### config.mk
export PLATFORM = asap7
export DESIGN_NAME = tinyml_cam_scale_frame_ctrl
export DESIGN_NICKNAME = d
export VERILOG_FILES = /design/src/rtl/tinyml_cam_pkg.sv /design/src/rtl/tinyml_cam_xy_counter.sv /design/src/rtl/tinyml_cam_scale_frame_ctrl.sv
export SDC_FILE = /design/constraint.sdc
export NUM_CORES = 1
export LEC_CHECK = 0
export BUFFER_PORTS_ARGS = -buffer_cell BUFx4_ASAP7_75t_R
export CAP_MARGIN = 10
export CORE_MARGIN = 1.5
export CORE_UTILIZATION = 40
export CORNER = BC
export DETAILED_ROUTE_END_ITERATION = 7
export GPL_TIMING_DRIVEN = 0
export SYNTH_ARGS = -nofsm -noshare
export SYNTH_HDL_FRONTEND = slang
export SYNTH_SLANG_ARGS = --single-unit
### constraint.sdc
# times in ps, capacitances in fF
create_clock -name clk -period 400 [get_ports clk]
set_input_delay 40 -clock clk [delete_from_list [all_inputs] [get_ports clk]]
set_output_delay 40 -clock clk [all_outputs]
set_load 2 [all_outputs]
### src/rtl/tinyml_cam_pkg.sv
// tinyml_cam_pkg: shared types and constants for the camera frame-capture sequencer.
//   state_e    : capture FSM state encoding
//   XY_W       : width of the scaler in_x/in_y coordinates
//   BEAT_CNT_W : width of the scaler output beat counter
//   exp_beats  : expected scaler output beats for a given input frame size
package tinyml_cam_pkg;

    typedef enum logic [2:0] {
        ST_IDLE    = 3'd0,
        ST_ARMED   = 3'd1,
        ST_CAPTURE = 3'd2,
        ST_DRAIN   = 3'd3,
        ST_DONE    = 3'd4
    } state_e;

    localparam int XY_W       = 11;
    localparam int BEAT_CNT_W = 20;

    function automatic int exp_beats(input int width, input int height);
        return (width / 4) * (height / 2);
    endfunction

endpackage

### src/rtl/tinyml_cam_xy_counter.sv
// tinyml_cam_xy_counter: beat/line position counter for a 2PPC camera frame.
// Ports:
//   clk, rst_n : clock, synchronous active-low reset
//   clr        : frame-start strobe, returns the position to (0,0)
//   en         : count one beat this cycle
//   x, y       : current beat index within the line, current line index
//   last       : en on the final beat of the frame
module tinyml_cam_xy_counter
    import tinyml_cam_pkg::*;
#(
    parameter int BPL   = 540,
    parameter int LINES = 1080
) (
    input  logic            clk,
    input  logic            rst_n,
    input  logic            clr,
    input  logic            en,
    output logic [XY_W-1:0] x,
    output logic [XY_W-1:0] y,
    output logic            last
);

    localparam logic [XY_W-1:0] X_LAST = XY_W'(BPL - 1);
    localparam logic [XY_W-1:0] Y_LAST = XY_W'(LINES - 1);

    logic [XY_W-1:0] x_q, x_d, y_q, y_d;
    logic            x_end;

    always_comb begin
        x_end = x_q == X_LAST;
        last  = en & x_end & (y_q == Y_LAST);
        x_d   = clr ? '0 : en ? (x_end ? '0 : x_q + 1'b1) : x_q;
        y_d   = clr ? '0 : (en & x_end) ? y_q + 1'b1 : y_q;
    end

    always_ff @(posedge clk) begin
        if (!rst_n) begin
            x_q <= '0;
            y_q <= '0;
        end else begin
            x_q <= x_d;
            y_q <= y_d;
        end
    end

    assign x = x_q;
    assign y = y_q;

endmodule

### src/rtl/tinyml_cam_scale_frame_ctrl.sv
// tinyml_cam_scale_frame_ctrl: single-frame capture sequencer in front of the 2PPC 2x scaler.
// Arms on cap_start, aligns to the next camera frame start, feeds exactly one frame to the
// scaler with beat coordinates, then checks the scaler output beat count and pulses cap_done.
// Ports:
//   clk, rst_n                 : clock, synchronous active-low reset
//   cam_vs, cam_valid          : camera vsync level (rising edge = frame start), beat valid
//   cam_r/g/b                  : camera pixel pair per colour
//   cap_start, cap_abort       : capture request / abandon pulses
//   cap_busy, cap_done, cap_err: status (busy level, done pulse, sticky error)
//   scl_rst_n                  : scaler reset, released only while a frame is in flight
//   scl_in_valid, scl_in_x/y   : scaler input strobe and beat coordinates
//   scl_r/g/b                  : scaler pixel pair per colour
//   scl_out_valid, ds_ready    : scaler output strobe, downstream ready
//   ovf_flag                   : sticky, scaler output seen while downstream not ready
//   drop_cnt                   : only with TINYML_CAM_FRAME_CTRL_DROP_CNT_EN, saturating drop count
module tinyml_cam_scale_frame_ctrl
    import tinyml_cam_pkg::*;
#(
    parameter int P_DEPTH         = 8,
    parameter int IN_FRAME_WIDTH  = 1080,
    parameter int IN_FRAME_HEIGHT = 1080
) (
    input  logic                 clk,
    input  logic                 rst_n,
    input  logic                 cam_vs,
    input  logic                 cam_valid,
    input  logic [2*P_DEPTH-1:0] cam_r,
    input  logic [2*P_DEPTH-1:0] cam_g,
    input  logic [2*P_DEPTH-1:0] cam_b,
    input  logic                 cap_start,
    input  logic                 cap_abort,
    output logic                 cap_busy,
    output logic                 cap_done,
    output logic                 cap_err,
    output logic                 scl_rst_n,
    output logic                 scl_in_valid,
    output logic [XY_W-1:0]      scl_in_x,
    output logic [XY_W-1:0]      scl_in_y,
    output logic [2*P_DEPTH-1:0] scl_r,
    output logic [2*P_DEPTH-1:0] scl_g,
    output logic [2*P_DEPTH-1:0] scl_b,
    input  logic                 scl_out_valid,
    input  logic                 ds_ready,
    output logic                 ovf_flag
`ifdef TINYML_CAM_FRAME_CTRL_DROP_CNT_EN
    ,
    output logic [15:0]          drop_cnt
`endif
);

    localparam int                    BPL = IN_FRAME_WIDTH / 2;
    localparam logic [BEAT_CNT_W-1:0] EXP = BEAT_CNT_W'(exp_beats(IN_FRAME_WIDTH, IN_FRAME_HEIGHT));

    state_e                 state_q, state_d;
    logic                   vs_q;
    logic                   drain_q, drain_d;
    logic [BEAT_CNT_W-1:0]  beat_q, beat_d;
    logic                   err_q, err_d;
    logic                   ovf_q, ovf_d;
    logic                   busy_q, busy_d;
    logic                   done_q, done_d;
    logic                   srst_n_q, srst_n_d;
    logic                   in_valid_q, in_valid_d;
    logic [XY_W-1:0]        in_x_q, in_y_q;
    logic [2*P_DEPTH-1:0]   r_q, g_q, b_q;

    logic                   fs, in_cap, drop, start_acc, last;
    logic [XY_W-1:0]        x, y;

    tinyml_cam_xy_counter #(
        .BPL   (BPL),
        .LINES (IN_FRAME_HEIGHT)
    ) u_xy (
        .clk   (clk),
        .rst_n (rst_n),
        .clr   (fs),
        .en    (cam_valid & in_cap),
        .x     (x),
        .y     (y),
        .last  (last)
    );

    always_comb begin
        fs        = cam_vs & ~vs_q;
        in_cap    = state_q == ST_CAPTURE;
        drop      = scl_out_valid & ~ds_ready;
        start_acc = (state_q == ST_IDLE) & cap_start & ~cap_abort;
        state_d   = state_q;
        drain_d   = drain_q;
        err_d     = err_q;
        beat_d    = (scl_out_valid && (state_q == ST_CAPTURE || state_q == ST_DRAIN)) ? beat_q + 1'b1 : beat_q;
        case (state_q)
            ST_IDLE: begin
                if (start_acc) begin
                    state_d = ST_ARMED;
                    beat_d  = '0;
                    err_d   = 1'b0;
                end
            end
            ST_ARMED: begin
                if (fs) state_d = ST_CAPTURE;
            end
            ST_CAPTURE: begin
                // The final beat takes priority over a coincident frame start.
                if (last) begin
                    state_d = ST_DRAIN;
                    drain_d = 1'b0;
                end else if (fs) begin
                    state_d = ST_DONE;
                    err_d   = 1'b1;
                end
            end
            ST_DRAIN: begin
                // Two cycles cover the scaler latency; the count includes this cycle's output beat.
                if (drain_q) begin
                    state_d = ST_DONE;
                    err_d   = err_q | (beat_d != EXP);
                end else begin
                    drain_d = 1'b1;
                end
            end
            ST_DONE: state_d = ST_IDLE;
            default: state_d = ST_IDLE;
        endcase
        if (cap_abort) state_d = ST_IDLE;
        ovf_d      = (start_acc ? 1'b0 : ovf_q) | drop;
        busy_d     = state_d inside {ST_ARMED, ST_CAPTURE, ST_DRAIN};
        done_d     = state_d == ST_DONE;
        srst_n_d   = state_d inside {ST_CAPTURE, ST_DRAIN};
        // An abort also suppresses the beat presented alongside it.
        in_valid_d = cam_valid & in_cap & ~cap_abort;
    end

`ifdef TINYML_CAM_FRAME_CTRL_DROP_CNT_EN
    logic [15:0] drop_cnt_q, drop_cnt_d;

    always_comb begin
        drop_cnt_d = start_acc ? 16'd0 : drop_cnt_q;
        drop_cnt_d = (drop && drop_cnt_d != 16'hFFFF) ? drop_cnt_d + 16'd1 : drop_cnt_d;
    end

    always_ff @(posedge clk) begin
        if (!rst_n) drop_cnt_q <= '0;
        else        drop_cnt_q <= drop_cnt_d;
    end

    assign drop_cnt = drop_cnt_q;
`endif

    always_ff @(posedge clk) begin
        if (!rst_n) begin
            state_q    <= ST_IDLE;
            vs_q       <= 1'b0;
            drain_q    <= 1'b0;
            beat_q     <= '0;
            err_q      <= 1'b0;
            ovf_q      <= 1'b0;
            busy_q     <= 1'b0;
            done_q     <= 1'b0;
            srst_n_q   <= 1'b0;
            in_valid_q <= 1'b0;
            in_x_q     <= '0;
            in_y_q     <= '0;
            r_q        <= '0;
            g_q        <= '0;
            b_q        <= '0;
        end else begin
            state_q    <= state_d;
            vs_q       <= cam_vs;
            drain_q    <= drain_d;
            beat_q     <= beat_d;
            err_q      <= err_d;
            ovf_q      <= ovf_d;
            busy_q     <= busy_d;
            done_q     <= done_d;
            srst_n_q   <= srst_n_d;
            in_valid_q <= in_valid_d;
            in_x_q     <= x;
            in_y_q     <= y;
            r_q        <= cam_r;
            g_q        <= cam_g;
            b_q        <= cam_b;
        end
    end

    assign cap_busy     = busy_q;
    assign cap_done     = done_q;
    assign cap_err      = err_q;
    assign scl_rst_n    = srst_n_q;
    assign scl_in_valid = in_valid_q;
    assign scl_in_x     = in_x_q;
    assign scl_in_y     = in_y_q;
    assign scl_r        = r_q;
    assign scl_g        = g_q;
    assign scl_b        = b_q;
    assign ovf_flag     = ovf_q;

endmodule

==> results of run 1 <==
-- sequential cells by signal, indices dropped and copies added, names as in the netlist, 3 cells and up --
register and count:
beat_q 20, scl_b 16, scl_g 16, scl_r 16, scl_in_x 11, scl_in_y 11
u_xy.x 11, u_xy.y 11, state_q 3
-- power groups by stage --
| stage | clock network, W | registers, W | logic, W |
|---|---|---|---|
| after floorplan | 0 | 0.000480 | 0.0000347 |
| after global placement | 0 | 0.000480 | 0.0000757 |
| after detailed placement | 0 | 0.000480 | 0.0000761 |
| after CTS | 0.000637 | 0.000467 | 0.0000875 |
| after global routing | 0.000655 | 0.000467 | 0.0000905 |
| final | 0.000632 | 0.000467 | 0.0000866 |
-- critical path, cell delays in order, from the launching register on --
cell	delay (ps)
DFFHQNx1	44
OR3x1	24
OR4x1	32
BUFx6f	19
OR5x1	46
XNOR2x1	23
OR5x1	32
OR5x1	34
OA21x2	18
-- worst paths after layout --
check,start,endpoint,cells after the start
hold reg to reg,u_xy.y[2],scl_in_y[2],1
setup / recovery,beat_q[1],cap_err,8
setup reg to reg,beat_q[1],cap_err,8
hold / removal,cam_b[4],scl_b[4],3
-- layout by cell type (no fill, tap or decap), drive strengths merged --
master / synthesis / final
OAI22: 1 / 1
OA21: 9 / 9
NOR2: 21 / 21
XNOR2: 7 / 7
AOI21: 1 / 1
OR4: 14 / 14
DFFHQN: 121 / 121
OA211: 1 / 1
OR3: 16 / 16
OAI21: 10 / 10
BUF: 18 / 225
INV: 96 / 103
NOR3: 2 / 2
XOR2: 8 / 8
OR2: 10 / 10
AOI211: 3 / 3
NAND3: 1 / 1
AND3: 26 / 26
AO32: 3 / 3
OR5: 10 / 10
NAND2: 20 / 20
OA22: 1 / 1
AO21: 3 / 3
AND4: 7 / 7
AND2: 80 / 80
-- routing by layer --
layer  part of all wire (%)  track usage (%)  vias to the layer above
M1                        -                -                     1923
M2                       36             12.4                     2176
M3                       47             12.6                      205
M4                      8.2             2.92                      113
M5                      8.5             3.16                        0
M6                        0                0                        0
M7                        0                0                        -
-- final cells by class --
| class | count | area, µm² |
|---|---|---|
| Buffer | 18 | 1.50 |
| Clock buffer | 25 | 5.73 |
| Clock inverter | 7 | 0.714 |
| Fill cell | 818 | 70.7 |
| Inverter | 96 | 4.23 |
| Multi-Input combinational cell | 254 | 25.2 |
| Sequential cell | 121 | 35.3 |
| Tap cell | 94 | 2.74 |
| Timing Repair Buffer | 182 | 17.1 |
-- through the flow --
| step | hold WS, ps | cells | total power [W] | utilization (%) | worst slack [ps] |
|---|---|---|---|---|---|
| floorplan | 40.1 | 489 | 0.000515 | - | 139 |
| global placement | 43.1 | 713 | 0.000556 | 50.4 | 123 |
| detailed placement | 43.3 | 713 | 0.000556 | 50.4 | 122 |
| CTS | 0.957 | 796 | 0.00119 | 56.6 | 121 |
| global route | 2.88 | 797 | 0.00121 | 56.7 | 114 |
| finish | 6.45 | 797 | 0.00119 | 56.7 | 120 |
-- cell families (layout without fill, tap and decap cells) --
logic type / after synthesis / in the layout / share of synthesized area, %
AND/OR/NAND/NOR: 207 / 207 / 28.7
flip-flops: 121 / 121 / 53.3
XOR/XNOR: 15 / 15 / 3.68
AO/OA/AOI/OAI: 32 / 32 / 5.66
buffers and inverters: 114 / 328 / 8.66
==> summary.md, run 1 <==
| Metric | Value |
|---|---|
| Status | `complete, no violations` |
| Sw frac | `20.7%` |
| Max-cap viol count | `0` |
| Vias in the first global route | `about 4400` |
| Final setup violation count | `0` |
| Layout cell share with drive strength beyond 1 | `roughly 50%` |
| Startpoint types | `flip-flop` |
| Design area | `roughly 92 µm²` |
| Seq/Total Area, Yosys | `roughly 53%` |
| Power per cell area | `~13000 nW/µm²` |
| Max_slew headroom | `around three quarters` |
| # IOs | `132` |
| Largest net degree at the start of global routing | `17` |
| Top FF cell, synth | `DFFHQNx1` |
| Power share of the clock group | `a little over half` |
| Switching Power | `0.000246 W` |
| Net count after synthesis | `around 550` |
| PostCTS Resize Cnt | `0` |
| Die Area | `between 200 and 300 µm²` |
| WS Path Type | `reg2reg` |
| Total placed instance area | `slightly above 80 µm²` |
| Hold Fails Final Rpt | `0` |
| Final ANT Viol Nets | `0` |
| Ys Warns | `1` |
| Avg Inst Size Synth | `approximately 0.14 µm²` |
| CTS root buffer | `BUFx4` |
| Row count | `47` |
| Crit-path max FO | `10` |
| Seq pwr share | `between 30% and 40%` |
| Fin Setup TNS | `0 ps` |
| Synth top cells by count | `121 x DFFHQNx1, 95 x INVx1, 80 x AND2x2` |
| RSZ-0062 raised after global routing | `false` |
| Final wirelength | `between 1 and 1.5 mm` |
| Synthesis-to-finish area growth | `39.6%` |
| Internal power | `between 0.0009 and 0.001 W` |
| Clock Latency Late Sink | `slightly above 60 ps` |
| Largest area contributor in the netlist | `DFFHQNx1` |
| Final net count | `around 750` |
| Initial Util | `approximately 41%` |
| Type of the tightest min-delay check | `in2reg` |
| Total CTS buffers | `17` |
| Clock Sinks | `approximately 120` |
| Yosys cell types | `31` |
| DRT Pass-1 Iters | `3` |
| Core area | `between 150 and 200 µm²` |
| Postcts setup bufs | `0` |
| Total GRT Usage | `~6.3%` |
| Detailed-placement wirelength estimate | `~970 µm` |
| Top-area cell type share of the netlist area | `a little over half` |
| Grt ovf | `0` |
| DRT M2 WL | `about 460 µm` |
| Combinational power share | `about 7.3%` |
| Max-slew violations | `0` |
| Flop-to-flop setup slack | `between 100 and 150 ps` |
| Final min period | `around 280 ps` |
| Period utilisation layout | `roughly 70%` |
| Die H | `around 16 µm` |
| Avg Vias per Cell | `5.54` |
| M4 Routed Length | `102 µm` |
| Via count | `between 4000 and 5000` |
| Leak Pwr | `a little over 60 nW` |
| F_max | `3570 MHz` |
| ANT cells | `0` |
| WL/cell | `around 1.6 µm` |
| Cells after synthesis | `approximately 490` |
| M3 WL | `between 500 and 600 µm` |
| Peak supply drop | `roughly 3200 µV` |
| CTS Buffer Depth | `2` |
| Gpl congestion | `roughly 0.5` |
| Cts hold-fix bufs | `~50` |
| # DRC | `0` |
| Layout Skew | `approximately 4.4 ps` |
| Critical Path RT | `456 ps` |
| Initial drt markers | `84` |
| Post-synth design cell area | `about 66 µm²` |
| Ys async rst share | `0%` |
| Slew @ Worst Pin | `approximately 84 ps` |
| Global-route wire length before repair | `a little over 2 mm` |
| Yosys reg bits | `between 100 and 150` |
| Synth area leaders | `DFFHQNx1 53%, AND2x2 11%, INVx1 6.3%, AND3x1 3.4%, NOR2x1 2.8%` |
| Crit path arrival time | `~340 ps` |
| PortBufs | `130` |
| H-tree levels | `4` |
| CTS tree | `done` |
| Worst setup EP type | `flip-flop` |
| Most frequent cell after synthesis | `DFFHQNx1` |
| Die X | `15.9 µm` |
| Clk slew on worst S/H paths | `around 12 ps` |
Note: power is estimated with default switching activity, not from simulation.
==> run 2, diff against run 1 <==
Settings changed: PLACE_DENSITY from default to 0.66.
Clock period 400 ps to 230 ps, I/O delays scaled along.
==> run 2 against run 1 <==
Effect of this change: the run now ends with setup timing unresolved; via count increased by 13%; combinational power increased by 110%; clock power increased by 82%; sequential share of layout area decreased by 3.0 points; critical path depth increased by 1; non-clock buffer count increased by 97; cell area increased by 8.7%; final cell count increased by 12%; core utilization increased by 4.9 points; worst setup slack got worse by 140 ps; global-route usage increased by 0.91 points; worst hold slack got worse by 4.8 ps; critical path type unchanged; critical endpoint unchanged; largest cell class unchanged.
==> summary.md, run 2 (synthesized netlist as in run 1, its figures left out) <==
| Metric | Value |
|---|---|
| Status | `finished, violations left` |
| Failing checks | `setup timing` |
| Avg Vias per Cell | `5.58` |
| Slew @ Worst Pin | `~80 ps` |
| Seq pwr share | `between 30% and 40%` |
| Via count | `4987` |
| Detailed-placement wirelength estimate | `1.01 mm` |
| M3 WL | `around 720 µm` |
| Final min period | `between 200 and 250 ps` |
| Layout Skew | `roughly 4.7 ps` |
| Max-slew violations | `0` |
| Placed cells | `~700` |
| Commonest non-fill, non-tap cells in the layout | `131 x BUFx2, 131 x BUFx4, 118 x DFFHQNx1, 95 x INVx1, 80 x AND2x2` |
| Clock Latency Late Sink | `62 ps` |
| Vias in the first global route | `~4900` |
| Non-filler instance count after layout | `894` |
| Layout cell share with drive strength beyond 1 | `between 50% and 60%` |
| Largest register by flop count | `beat_q` |
| Placement Setup Slack | `-40.8 ps` |
| Die X | `15.9 µm` |
| Initial Util | `around two fifths` |
| Number of fill cells | `775` |
| Die H | `around 16 µm` |
| F_max | `roughly 4000 MHz` |
| Sw frac | `about a fifth` |
| Leak Pwr | `69.0 nW` |
| Critical path's top delay family | `simple AND/OR/NAND/NOR gates` |
| Max-cap viol count | `0` |
| Total GRT Usage | `under 10%` |
| Total CTS buffers | `17` |
| Power share of the clock group | `about 54%` |
| Row count | `47` |
| Final wirelength | `around 1.5 mm` |
| CTS Buffer Depth | `2` |
| Largest net degree at the start of global routing | `17` |
| Die Area | `between 200 and 300 µm²` |
| Grt ovf | `0` |
| Period utilisation layout | `108%` |
| M4 Routed Length | `~150 µm` |
| Global-route wire length before repair | `around 2.3 mm` |
| Type of the tightest min-delay check | `in2reg` |
| Clock Sinks | `roughly 120` |
| DRT M2 WL | `around 570 µm` |
| Core area | `between 150 and 200 µm²` |
| Internal power | `between 0.0015 and 0.002 W` |
| H-tree levels | `4` |
| Crit-path cells | `OR3x1 > OR4x1 > BUFx6f > BUFx3 > OR3x1 > AND2x2 > OR4x1 > OR5x1 > OA21x2` |
| # DRC | `0` |
| CP max stage delay | `42 ps` |
| Worst setup EP type | `flip-flop` |
| Max_slew headroom | `between 70% and 80%` |
| # IOs | `around 130` |
| CTS root buffer | `BUFx4` |
| Final ANT Viol Nets | `0` |
| PortBufs | `130` |
| Combinational power share | `8.3%` |
| Synthesis-to-finish area growth | `51.8%` |
| Crit path buf inv count | `2` |
| ANT cells | `0` |
| Peak supply drop | `roughly 7000 µV` |
| WL/cell | `roughly 1.7 µm` |
| Initial drt markers | `84` |
| Crit-path max FO | `4` |
| DRT Pass-1 Iters | `4` |
| RSZ-0062 raised after global routing | `true` |
| Clk slew on worst S/H paths | `approximately 11 ps` |
| Worst setup margin | `-18.9 ps` |
| Critical Path RT | `roughly 290 ps` |
| Critical-path top delay cell | `DFFHQNx1` |
| WS Path Type | `reg2reg` |
| Startpoint types | `flip-flop` |
| Max FFs per register | `20` |
| Multi-input logic area | `roughly 25 µm²` |
| Final net count | `around 840` |
| CTS tree | `done` |
| Crit path arrival time | `approximately 300 ps` |
| Hold Fails Final Rpt | `0` |
| Power per cell area | `between 20000 and 25000 nW/µm²` |
| Gpl congestion | `about 0.56` |
| Final setup violation count | `2` |
| Switching Power | `roughly 0.00042 W` |
| FF+latch area | `~35 µm²` |
-- run 2: changes by cell type in the layout (fill, tap and decap cells not counted), sizes merged --
| cell | delta |
|---|---|
| INV | -3 |
| BUF | +100 |
-- run 2: power groups by stage --
stage                     clock network (W)  logic (W)  registers (W)
final                               0.00115   0.000178       0.000813
after detailed placement                  0   0.000133       0.000835
after global placement                    0   0.000132       0.000835
after floorplan                           0  0.0000604       0.000835
after global routing                0.00119   0.000186       0.000813
after CTS                           0.00116   0.000173       0.000813
-- run 2: routing by layer --
layer / global-route usage (%) / part of all wire (%)
M2: 15.2 / 38
M3: 14.5 / 48
M4: 3.06 / 10
M5: 2.70 / 4.7
M6: 0 / 0
M7: 0 / 0
-- run 2: area by class of cell --
cell class	count	share of cell area, %
Sequential cell	121	35.2
Timing Repair Buffer	280	24.6
Tap cell	94	2.73
Clock buffer	28	6.46
Buffer	17	1.49
Inverter	96	4.24
Clock inverter	4	0.290
Multi-Input combinational cell	254	25.1
-- run 2: path summary, 6_finish.rpt --
path / startpoint / slack (ps) / cells past startpoint / endpoint
worst max-delay path: beat_q[2] / -19 / 9 / cap_err
worst min-delay path: rst_n / 2 / 3 / state_q[0]
worst max register to register: beat_q[2] / -19 / 9 / cap_err
worst min register to register: u_xy.y[2] / 43 / 1 / scl_in_y[2]
-- run 2: worst min-delay path, stage by stage --
cell    delay, ps
BUFx2          17
AND2x2         19
OA21x2         13
-- run 2: repair_timing --
| action | 4_1_cts | 5_1_grt |
|---|---|---|
| gates resized for setup | 5 | 1 |
| setup buffers | 29 | 3 |
| hold buffers | 104 | 14 |
| setup endpoints to repair | 10 | 10 |
| hold endpoints to repair | 53 | 14 |
| pin swaps | 13 | 8 |
-- run 2: per-stage QoR --
step	cell area, µm²	setup TNS [ps]	hold WS [ps]	power (W)	util, %
after floorplan	66.3	-101	23.1	0.000895	-
after global placement	82.3	-191	42.6	0.000967	50.4
after detailed placement	82.3	-202	42.6	0.000968	50.4
after CTS	99.3	-23.9	0.495	0.00215	60.9
after global routing	100	-32.5	0.0337	0.00219	61.6
final	100	-19.1	1.62	0.00215	61.6
==> run 3, diff against run 2 <==
Settings changed: BUFFER_PORTS_ARGS -buffer_cell BUFx4_ASAP7_75t_R to default, DONT_BUFFER_PORTS from default to 1, PLACE_DENSITY 0.66 to default, SLEW_MARGIN from default to 10.
Clock period 230 ps to 240 ps, I/O delays scaled along.
==> run 3 against run 2 <==
Effect of this change: wire length grew 4.0%; worst hold slack better by 0.91 ps; clock power fell by 11%; the run still ends with setup timing unresolved; global-route usage is 0.16 points lower; fmax down 0.35%; core utilization shrank 4.8 points; critical path depth down 1.
==> summary.md, run 3 (synthesized netlist as in run 1, its figures left out) <==
| Metric | Value |
|---|---|
| Total CTS buffers | `17` |
| Crit-path cells | `BUFx2 > OR4x1 > BUFx6f > OR5x1 > XNOR2x1 > OR5x1 > OR5x1 > OA21x2` |
| Switching Power | `~0.00043 W` |
| ANT cells | `0` |
| Max_slew headroom | `73.6%` |
| Worst r2r path cells | `8` |
| Via count | `approximately 4900` |
| Global-route wire length before repair | `approximately 2.2 mm` |
| Gpl congestion | `about 0.53` |
| Max-slew violations | `0` |
| Die H | `~16 µm` |
| Vias in the first global route | `between 4000 and 5000` |
| Total placed instance area | `approximately 69 µm²` |
| Clk slew on worst S/H paths | `roughly 13 ps` |
| Non-filler instance count after layout | `about 850` |
| Type of the tightest min-delay check | `in2reg` |
| Fin util | `56.8%` |
| Total GRT Usage | `7.10%` |
| Grt ovf | `0` |
| CTS tree | `done` |
| # IOs | `about 130` |
| Sw frac | `between 20% and 30%` |
| Clock Latency Late Sink | `61 ps` |
| Failing checks | `setup timing` |
| Flop-to-flop setup slack | `-10 ps` |
| F_max | `between 4000 and 5000 MHz` |
| Critical Path RT | `around 300 ps` |
| Final min period | `about 250 ps` |
| Final hold slack | `about 2.5 ps` |
| RSZ-0062 raised after global routing | `true` |
| Period utilisation layout | `104%` |
| Power share of the clock group | `52.4%` |
| WS Path Type | `reg2reg` |
| Commonest non-fill, non-tap cell in the layout | `BUFx2` |
| CP most frequent cell | `OR5x1` |
| Max FFs per register | `20` |
| Final ANT Viol Nets | `0` |
| Final wirelength | `between 1.5 and 2 mm` |
| Leak Pwr | `between 60 and 70 nW` |
| Hold Fails Final Rpt | `0` |
| Clock Sinks | `about 120` |
| Placed cells | `between 500 and 600` |
| WL/cell | `1.87 µm` |
| Initial Util | `around two fifths` |
| Die Area | `approximately 250 µm²` |
| Combinational power share | `about 7.4%` |
| Status | `finished, violations left` |
| Commonest non-fill, non-tap cells in the layout | `221 x BUFx2, 119 x DFFHQNx1, 95 x INVx1, 80 x AND2x2, 26 x AND3x1` |
| Hold depth | `4` |
| H-tree levels | `4` |
| Design area | `a little over 90 µm²` |
| Worst setup margin | `-9.74 ps` |
| CP max stage delay | `36 ps` |
| Synthesis-to-finish area growth | `40.0%` |
| Crit path buf inv count | `2` |
| Slew @ Worst Pin | `84.4 ps` |
| Largest net degree at the start of global routing | `17` |
| Detailed-placement wirelength estimate | `949 µm` |
| Crit-path max FO | `10` |
| Hold worst-path end | `state_q[2]` |
| Crit path arrival time | `305 ps` |
| Number of fill cells | `726` |
| Layout Skew | `a little under 4 ps` |
| Startpoint types | `flip-flop` |
| CTS Buffer Depth | `2` |
| Internal power | `~0.0015 W` |
| Avg Vias per Cell | `~5.8` |
| Peak supply drop | `~7400 µV` |
| # DRC | `0` |
| DRT Pass-1 Iters | `3` |
| Initial drt markers | `46` |
| Final net count | `just under 800` |
| Power per cell area | `20900 nW/µm²` |
| Reg2reg start | `state_q[1]` |
| Seq pwr share | `about two fifths` |
| Critical-path top delay cell | `OR5x1` |
| Row count | `between 40 and 50` |
| PortBufs | `0` |
| Core area | `about 160 µm²` |
| Total power | `0.00194 W` |
| Largest register by flop count | `beat_q` |
| Final setup violation count | `1` |
| CTS root buffer | `BUFx4` |
| Hold_sp | `cam_vs` |
| Layout cell share with drive strength beyond 1 | `roughly 53%` |
| Worst setup EP type | `flip-flop` |
| Die X | `15.9 µm` |
| Max-cap viol count | `0` |
| Reg2reg end | `cap_err` |
| Critical path's top delay family | `simple AND/OR/NAND/NOR gates` |
## run 3: timing repair
item,in CTS,in global routing
hold endpoints to repair,69,39
pin swaps,17,3
setup buffers,21,3
gates resized for setup,5,2
hold buffers,129,78
endpoints found under the setup margin,9,3
## run 3: how the worst max path moves through the flow
stage	start	to	slack, ps	cells past startpoint
2_1_floorplan	state_q[2]	u_xy.y[10]	-18	8
5_1_grt	state_q[2]	cap_err	-11	9
3_5_place_dp	state_q[2]	u_xy.y[10]	-32	8
6_report	state_q[1]	cap_err	-10	8
3_3_place_gp	beat_q[1]	cap_err	-31	8
4_1_cts	beat_q[2]	cap_err	-6	8
## run 3: power by group through the flow
stage / clock network [W] / logic [W] / registers (W)
final: 0.00102 / 0.000143 / 0.000779
after global routing: 0.00105 / 0.000149 / 0.000779
after CTS: 0.00102 / 0.000113 / 0.000779
after detailed placement: 0 / 0.0000658 / 0.000801
after global placement: 0 / 0.0000655 / 0.000801
after floorplan: 0 / 0.0000579 / 0.000800
## run 3: layer usage
metal	track usage, %	vias up	wire length (µm)
M7	0	-	0
M2	15.4	2557	585
M6	0	0	0
M4	2.97	65	186
M5	2.62	2	57
M3	13.8	295	749
M1	-	2023	-
## run 3: worst register-to-register path, delay by kind of cell, from the launching register on
family	cells	stage delay (ps)
DFF	1	34
AOI/OAI and AO/OA	1	17
xor gates and xnor gates	1	20
and+or+nand+nor	4	130
buffers and inverters	2	43
## run 3: layout make-up
class                   count  area, µm²  area share [%]
plain buffers              18       1.60            1.73
clock buffers              24       5.38            5.80
clock inverters             8      0.977            1.05
inverters                  96       4.27            4.61
multi-input cells         254       25.2            27.2
flip-flops and latches    121       35.3            38.1
well taps                  94       2.74            2.96
repair buffers            231       17.2            18.6
## run 3: metrics by stage
step / worst slack [ps] / setup TNS (ps)
6_report: -9.74 / -9.74
5_1_grt: -11.1 / -11.1
4_1_cts: -6.44 / -6.44
3_5_place_dp: -31.5 / -139
3_3_place_gp: -31.3 / -128
2_1_floorplan: -17.8 / -49.5
